**config.mk**
```make
export PLATFORM = ihp-sg13g2
export DESIGN_NAME = token_bucket_limiter
export DESIGN_NICKNAME = d
export VERILOG_FILES = /design/src/rtl/rate_limiter_pkg.sv /design/src/rtl/rr_arbiter.sv /design/src/rtl/token_bucket_limiter.sv
export SDC_FILE = /design/constraint.sdc
export NUM_CORES = 1
export LEC_CHECK = 0
export ABC_AREA = 1
export BUFFER_PORTS_ARGS = -buffer_cell sg13g2_buf_4
export CAP_MARGIN = 20
export CELL_PAD_IN_SITES_DETAIL_PLACEMENT = 1
export CELL_PAD_IN_SITES_GLOBAL_PLACEMENT = 2
export CORE_AREA = 18 18 200 203
export CTS_CLUSTER_SIZE = 7
export DETAILED_ROUTE_END_ITERATION = 7
export DIE_AREA = 0 0 218 221
export GPL_TIMING_DRIVEN = 1
export PLACE_DENSITY = 0.85
export SLEW_MARGIN = 20
export SYNTH_ARGS = -nofsm -noshare
export SYNTH_HDL_FRONTEND = slang
export SYNTH_SLANG_ARGS = --single-unit
```
**constraint.sdc**
```tcl
create_clock -name clk -period 2.9 [get_ports clk]
set_input_delay 0.725 -clock clk [delete_from_list [all_inputs] [get_ports clk]]
set_output_delay 0.725 -clock clk [all_outputs]
set_load 0.02 [all_outputs]
```
**src/rtl/rate_limiter_pkg.sv**
```systemverilog
// Shared defaults, bucket level type and sizing helper for the token-bucket
// rate limiter and its round-robin arbiter.
package rate_limiter_pkg;

    localparam int DEF_NUM_CH        = 4;
    localparam int DEF_TOKEN_W       = 16;
    localparam int DEF_MAX_TOKENS    = 100;
    localparam int DEF_REFILL_PERIOD = 1000;
    localparam int DEF_REFILL_AMT    = 1;

    typedef logic [DEF_TOKEN_W-1:0] level_t;

    // Width needed to index n items; never less than one bit.
    function automatic int idx_width(input int n);
        return (n > 1) ? $clog2(n) : 1;
    endfunction

endpackage

```
**src/rtl/rr_arbiter.sv**
```systemverilog
// Combinational round-robin selector: grants the first eligible channel at or
// after the priority pointer and proposes the pointer for the next cycle.
module rr_arbiter
    import rate_limiter_pkg::*;
#(
    parameter int NUM_CH = DEF_NUM_CH,
    localparam int PTR_W = idx_width(NUM_CH)
) (
    input  logic [NUM_CH-1:0] eligible,
    input  logic [PTR_W-1:0]  ptr,
    output logic [NUM_CH-1:0] grant,
    output logic [PTR_W-1:0]  next_ptr
);

    logic found;
    int   idx;

    always_comb begin
        // NOTE: every output of a combinational block gets a default before
        // any branch, otherwise a path that skips the assignment infers a latch.
        grant    = '0;
        next_ptr = ptr;
        found    = 1'b0;
        idx      = 0;
        for (int off = 0; off < NUM_CH; off++) begin
            idx = int'(ptr) + off;
            if (idx >= NUM_CH) idx = idx - NUM_CH;
            if (!found && eligible[idx]) begin
                found      = 1'b1;
                grant[idx] = 1'b1;
                next_ptr   = (idx == NUM_CH - 1) ? '0 : PTR_W'(idx + 1);
            end
        end
    end

endmodule

```
**src/rtl/token_bucket_limiter.sv**
```systemverilog
// Per-channel token-bucket trade limiter: periodic saturating refill, one
// round-robin grant per cycle, registered approve/reject flags.
module token_bucket_limiter
    import rate_limiter_pkg::*;
#(
    parameter int NUM_CH        = DEF_NUM_CH,
    parameter int TOKEN_W       = DEF_TOKEN_W,
    parameter int MAX_TOKENS    = DEF_MAX_TOKENS,
    parameter int REFILL_PERIOD = DEF_REFILL_PERIOD,
    parameter int REFILL_AMT    = DEF_REFILL_AMT
) (
    input  logic                      clk,
    input  logic                      rst,
    input  logic [NUM_CH-1:0]         trade_request,
    output logic [NUM_CH-1:0]         trade_approved,
    output logic [NUM_CH-1:0]         trade_rejected,
    output logic [NUM_CH*TOKEN_W-1:0] tokens_avail,
    output logic                      refill_pulse
);

    localparam int PTR_W   = idx_width(NUM_CH);
    localparam int TIMER_W = idx_width(REFILL_PERIOD);

    localparam logic [TIMER_W-1:0] TIMER_LAST = TIMER_W'(REFILL_PERIOD - 1);
    localparam logic [TOKEN_W:0]   MAX_EXT    = (TOKEN_W + 1)'(MAX_TOKENS);
    localparam logic [TOKEN_W:0]   AMT_EXT    = (TOKEN_W + 1)'(REFILL_AMT);

    if (NUM_CH < 1 || REFILL_PERIOD < 1 || REFILL_AMT < 1 || REFILL_AMT > MAX_TOKENS ||
        (TOKEN_W < 31 && MAX_TOKENS >= (1 << TOKEN_W))) begin : g_bad_params
        $error("token_bucket_limiter: illegal parameter combination");
    end

    logic [TIMER_W-1:0] timer;
    logic [PTR_W-1:0]   ptr;
    logic [PTR_W-1:0]   next_ptr;
    logic               refill_event;
    logic [NUM_CH-1:0]  eligible;
    logic [NUM_CH-1:0]  grant;
    logic [TOKEN_W-1:0] bucket     [NUM_CH];
    logic [TOKEN_W-1:0] bucket_nxt [NUM_CH];
    logic [TOKEN_W:0]   level_sum  [NUM_CH];

    assign refill_event = (timer == TIMER_LAST);

    always_comb begin
        for (int i = 0; i < NUM_CH; i++) begin
            eligible[i] = trade_request[i] && (bucket[i] != '0);
        end
    end

    rr_arbiter #(
        .NUM_CH (NUM_CH)
    ) u_arb (
        .eligible (eligible),
        .ptr      (ptr),
        .grant    (grant),
        .next_ptr (next_ptr)
    );

    // Refill and consume are folded into one sum so a grant on a refill cycle
    // never loses the refill; saturation is applied after the decrement.
    always_comb begin
        for (int i = 0; i < NUM_CH; i++) begin
            level_sum[i]  = {1'b0, bucket[i]}
                          + (refill_event ? AMT_EXT : '0)
                          - {{TOKEN_W{1'b0}}, grant[i]};
            bucket_nxt[i] = (level_sum[i] > MAX_EXT) ? MAX_EXT[TOKEN_W-1:0]
                                                     : level_sum[i][TOKEN_W-1:0];
        end
    end

    always_ff @(posedge clk) begin
        // NOTE: state registers use non-blocking assignments so every flop
        // samples pre-edge values regardless of statement order.
        if (rst) begin
            timer          <= '0;
            ptr            <= '0;
            trade_approved <= '0;
            trade_rejected <= '0;
            refill_pulse   <= 1'b0;
            for (int i = 0; i < NUM_CH; i++) begin
                bucket[i] <= TOKEN_W'(MAX_TOKENS);
            end
        end else begin
            timer          <= refill_event ? '0 : timer + TIMER_W'(1);
            ptr            <= next_ptr;
            trade_approved <= grant;
            trade_rejected <= trade_request & ~grant;
            refill_pulse   <= refill_event;
            for (int i = 0; i < NUM_CH; i++) begin
                bucket[i] <= bucket_nxt[i];
            end
        end
    end

    for (genvar g = 0; g < NUM_CH; g++) begin : g_levels
        assign tokens_avail[g*TOKEN_W +: TOKEN_W] = bucket[g];
    end

endmodule

```
# Word level (Yosys, flattened, before mapping)
# Memory sizes are Yosys's and may differ from the RTL's.
# Index checks and enable logic that the tools add are counted.
[word_totals]
register_bits = 21
ramBits = 64
input_bits = 6
output_inout_bits = 73
elab_cells = 127
mem_count = 1
[op_classes]
addsub = 20
n_lt_le_gt_ge = 16
n_eq_ne = 5
muxes = 51
n_bitwise = 9
n_reduce_logical = 20
[memory_table]
columns = ["memory", "words", "width", "rd", "rd_ports_with_merged_regs", "wr", "line", "text"]
rows = [
  ["bucket", 4, 16, 4, 0, 4, "token_bucket_limiter.sv:39", "logic [TOKEN_W-1:0] bucket [NUM_CH];"],
]
[ops]
columns = ["cell", "count"]
rows = [
  ["$eq 32x3->1 const B", 4],
  ["$ge 32x1->1 const B", 4],
  ["$lt 32x4->1 const B", 4],
  ["$mux 16", 8],
  ["$mux 32", 4],
  ["$ge 32x4->1 const B", 3],
  ["$sub 32x4->32 const B", 3],
  ["$gt 17x7->1 const B", 4],
  ["$sub 17x1->17", 4],
  ["$reduce_bool 16->1", 4],
  ["$add 16x17->17", 3],
  ["$mux 1", 19],
  ["$add 16x1->17", 1],
  ["$mux 2", 8],
  ["$mux 4", 4],
  ["$or 4x4->4", 3],
  ["$logic_and 1x1->1", 11],
  ["$add 10x1->10 const B", 1],
  ["$eq 10x10->1 const B", 1],
  ["$add 2x2->2 const B", 4],
  ["$bmux 1 s2", 4],
  ["$demux 1 s2", 4],
  ["$add 2x2->3 const B", 2],
  ["$and 4x4->4", 1],
  ["other kinds (8)", 13],
]

# Logic depth before layout (Yosys ltp)
# An unclocked memory read counts as a cell.
[depth]
word_depth = 20
mapped_depth = 32

# Hierarchy
# From an unflattened synthesis, not the netlist that was laid out.
[unflattened]
hier_cells = 871
hier_area_um2 = 11149.5
[by_module_without_submodules]
columns = ["module", "instances", "cells_each", "area_per_inst_um2", "seq_area_each_um2"]
rows = [
  ["token_bucket_limiter", 1, 784, 10382.0, 4164.0],
  ["rr_arbiter", 1, 87, 767.5, 0.0],
]

# Worst setup path after synthesis
# Ideal clock, no wire load.
[synth_path]
kind = "input port to flip-flop"
start = "input port trade_request[3]"
end = "memory bucket[1][0] (netlist bit)"
setup_time_ps = 128
arrival_ps = 2348
required_ps = 2772
setup_slack_ps = 424
path_stages = 23
cell_sequence = "nand2_1 -> nand2_2 -> nand2_1 -> nand2_1 -> nand2_2 -> nand2_2 -> nor2b_2 -> nand3_1 -> nand2_2 -> nand2_2 -> a21oi_2 -> nand3_1 -> nand2_2 -> nand4_1 -> nand2_2 -> nand2_2 -> nand2_2 -> nand3_1 -> nand2_2 -> nand2_1 -> nand2_1 -> nand2_2 -> nor3_2"
[synth_rtl]
columns = ["item", "line", "text"]
rows = [
  ["start: declaration", "token_bucket_limiter.sv:14", "input logic [NUM_CH-1:0] trade_request,"],
  ["end: declaration", "token_bucket_limiter.sv:39", ""],
]

==> key figures <==
Critical path
  • Worst R2R Path Depth: 35
  • Crit path max fanout: 5
  • CP Launch Type: flop
  • Critical Path AT: 3230 ps
  • Critical Path RT: 3080 ps
  • Largest stage delay on the critical path: 210 ps
  • Most frequent CP cell: buf_1
  • FF-to-FF setup slack: -150 ps
  • R2r endpoint: ptr[0]$_SDFFE_PP0P_
  • Crit path kind: flop to flop
  • Worst setup EP type: flop
  • RR Startpoint: bucket[3][7]$_SDFF_PP0_
  • Slowest cell on crit path: dfrbpq_2

Route
  • DR DRC count: 0
  • Final WL: 30500 um
  • Drt via density: 5.05
  • WL/cell: 21.8 um
  • Routed wl Metal3: 12500 um
  • Metal2 WL: 16900 um
  • First-pass DRT Iterations: 4
  • Uppermost routed layer: Metal4
  • Via count: 7070
  • Metal4 wire length: 1170 um
  • Post-DRT Antenna Nets: 0
  • Initial DRC Count: 265

Clocking
  • CTS sink count: 85
  • Clk buf depth: 2
  • CTS Hold Bufs: 0
  • TritonCTS buffer count: 17
  • CTS tree: built
  • # H-tree levels: 4
  • Worst-Skew Late Latency: 300 ps
  • Worst-path clk slew: 30 ps
  • Root Driver: buf_8

Global routing
  • Initial antenna violation count: 0
  • Largest net degree at the start of global routing: 17
  • First-pass GRT wire length: 41600 um
  • Global route overflow: 0
  • GRT Util Overall: 0.0743
  • Vias in the first global route: 6923

STA
  • Fin. Hold Viols: 0
  • Slew Limit Fails: 0
  • RSZ-0062 raised after global routing: yes
  • Tightest Pin Transition: 281 ps
  • Layout Skew: 5.89 ps
  • Post-route setup slack: -149 ps
  • Post-Route Setup TNS: -438 ps
  • Fin crit share: 1.05
  • Endpoints failing setup: 8
  • Max-fanout violation count: 1
  • Hold_ws: 273 ps
  • Relative slew slack: 0.888
  • Tmin final: 3050 ps
  • Maximum clock frequency: 328 MHz

Hold path
  • Hold Crit Depth: 1
  • Min-delay worst type: flop to flop
  • Hold path startpoint: timer[0]$_SDFF_PP0_
  • Worst Hold Path EP: timer[0]$_SDFF_PP0_

Synthesis
  • Synth cell count leaders: nand2_1, inv_1, nand3_1, nor2_1, dfrbpq_1
  • Synth Warn #: 1
  • Top post-synthesis cells by area: dfrbpq_1, nand2_1, nand3_1
  • Ys flop type: dfrbpq_1
  • Synth Cell Area: 12100 sq um
  • Post-synth top area share: 0.344
  • Register area share after synthesis: 0.344
  • Syn Inst Count: 970
  • Yosys top cell by area: dfrbpq_1
  • Post-synthesis area per instance: 12.5 sq um
  • Yosys reg bits: 85
  • Yosys cell types: 32
  • Most frequent cell after synthesis: nand2_1

Die
  • Die Footprint: 48200 sq um
  • Row cnt: 48
  • Placeable Area: 32900 sq um
  • Num ports: 79
  • Die Y: 221 um
  • Well tap count: 0
  • Die Wd: 218 um
  • Initial Util: 0.368

Outcome
  • Outcome: finished, violations left
  • Failing checks: max-fanout violations, negative setup slack

Final layout
  • Share of layout cells above drive strength 1: 0.212
  • Area occupied by multi-input gates: 7310 sq um
  • Antenna diodes: 0
  • Final nets: 1396
  • Storage element area: 4220 sq um
  • Layout area overhead: 36.8%
  • Fill count: 2497
  • Finished Layout Cells: 1399

Power and ir drop
  • Max VDD drop: 7.42 mV
  • Tot Pwr: 4.14 mW
  • Leak: 957 nW
  • Cell Pwr Density: 250 nW/um^2

Place
  • Port Buf Inserts: 78
  • DPL Wire Length: 21700 um
  • Dpl cells: 1209
  • GP Congestion: 0.495

Run
  • # Max-Cap Violations: 0
[repair_timing]
action / CTS / global route
setup buffers: 0 / 165
setup endpoints to repair: 0 / 28
resized for setup: 0 / 93
[state kept, by name, summed over array words and instances (netlist names)]
name / cells
trade_approved: 4
ptr: 2
trade_rejected: 4
timer: 10
refill_pulse: 1
bucket: 64
[how the worst max path moves through the flow]
stage,startpoint,endpoint,slack (ps),cells past startpoint
after floorplan,trade_request[3],bucket[1][0]$_SDFF_PP0_,420,23
after global placement,trade_request[1],bucket[3][0]$_SDFF_PP0_,-70,21
after detailed placement,trade_request[1],bucket[1][6]$_SDFF_PP1_,-80,20
after CTS,bucket[0][7]$_SDFF_PP0_,bucket[1][6]$_SDFF_PP1_,30,24
after global routing,bucket[3][7]$_SDFF_PP0_,ptr[0]$_SDFFE_PP0P_,-460,35
final,bucket[3][7]$_SDFF_PP0_,ptr[0]$_SDFFE_PP0P_,-150,35
[logic make-up after synthesis]
group / count (synthesis) / share of synthesized area
simple gates: 595 / 0.418
compound gates: 60 / 0.0494
flops: 85 / 0.344
other cells: 2 / 0.00120
xor+xnor: 96 / 0.115
buf+inv: 131 / 0.0707
mux: 1 / 0.00150
[power breakdown]
part | internal (mW) | total, mW | switching [mW]
clock network | 0.837 | 1.25 | 0.414
registers | 1.64 | 1.69 | 0.0503
logic | 0.485 | 1.20 | 0.710
[worst max-delay path, delay by kind of cell (launching register included)]
family | cells | cell delay [ps]
AO/OA/AOI/OAI | 2 | 160
buffers and inverters | 21 | 1570
flip-flops | 1 | 210
AND/OR/NAND/NOR | 12 | 970
[metrics by stage]
stage / cell area [sq um] / utilization / setup WS (ps)
4_1_cts: 15100 / 0.459 / 29.8
5_1_grt: 16600 / 0.503 / -456
3_3_place_gp: 14300 / 0.434 / -65.4
6_report: 16600 / 0.503 / -149
2_1_floorplan: 13000 / - / 424
3_5_place_dp: 14300 / 0.434 / -83.2
[layout by cell type (no fill, tap or decap), types with 36 or more instances in the layout]
cell type	instances
nand2_1	192
tiehi	85
dfrbpq_1	55
buf_4	78
tielo	36
nand2_2	92
nor2_1	65
xor2_1	43
buf_1	208
nor2_2	56
nand3_1	100
inv_1	131
xnor2_1	53
[cell type report]
type	count	share of cell area
multi-input cells	752	0.441
flip-flops and latches	85	0.255
clock inverters	11	0.00361
inverters	124	0.0414
repair buffers	289	0.161
tie cells	121	0.0530
clock buffers	17	0.0452
[routing by layer]
layer   GRT usage  vias up
Metal1          -     3838
Metal4          0        0
Metal2      0.186     3089
Metal5          0        -
Metal3      0.120      143
Power figures use the tool's default switching activity.
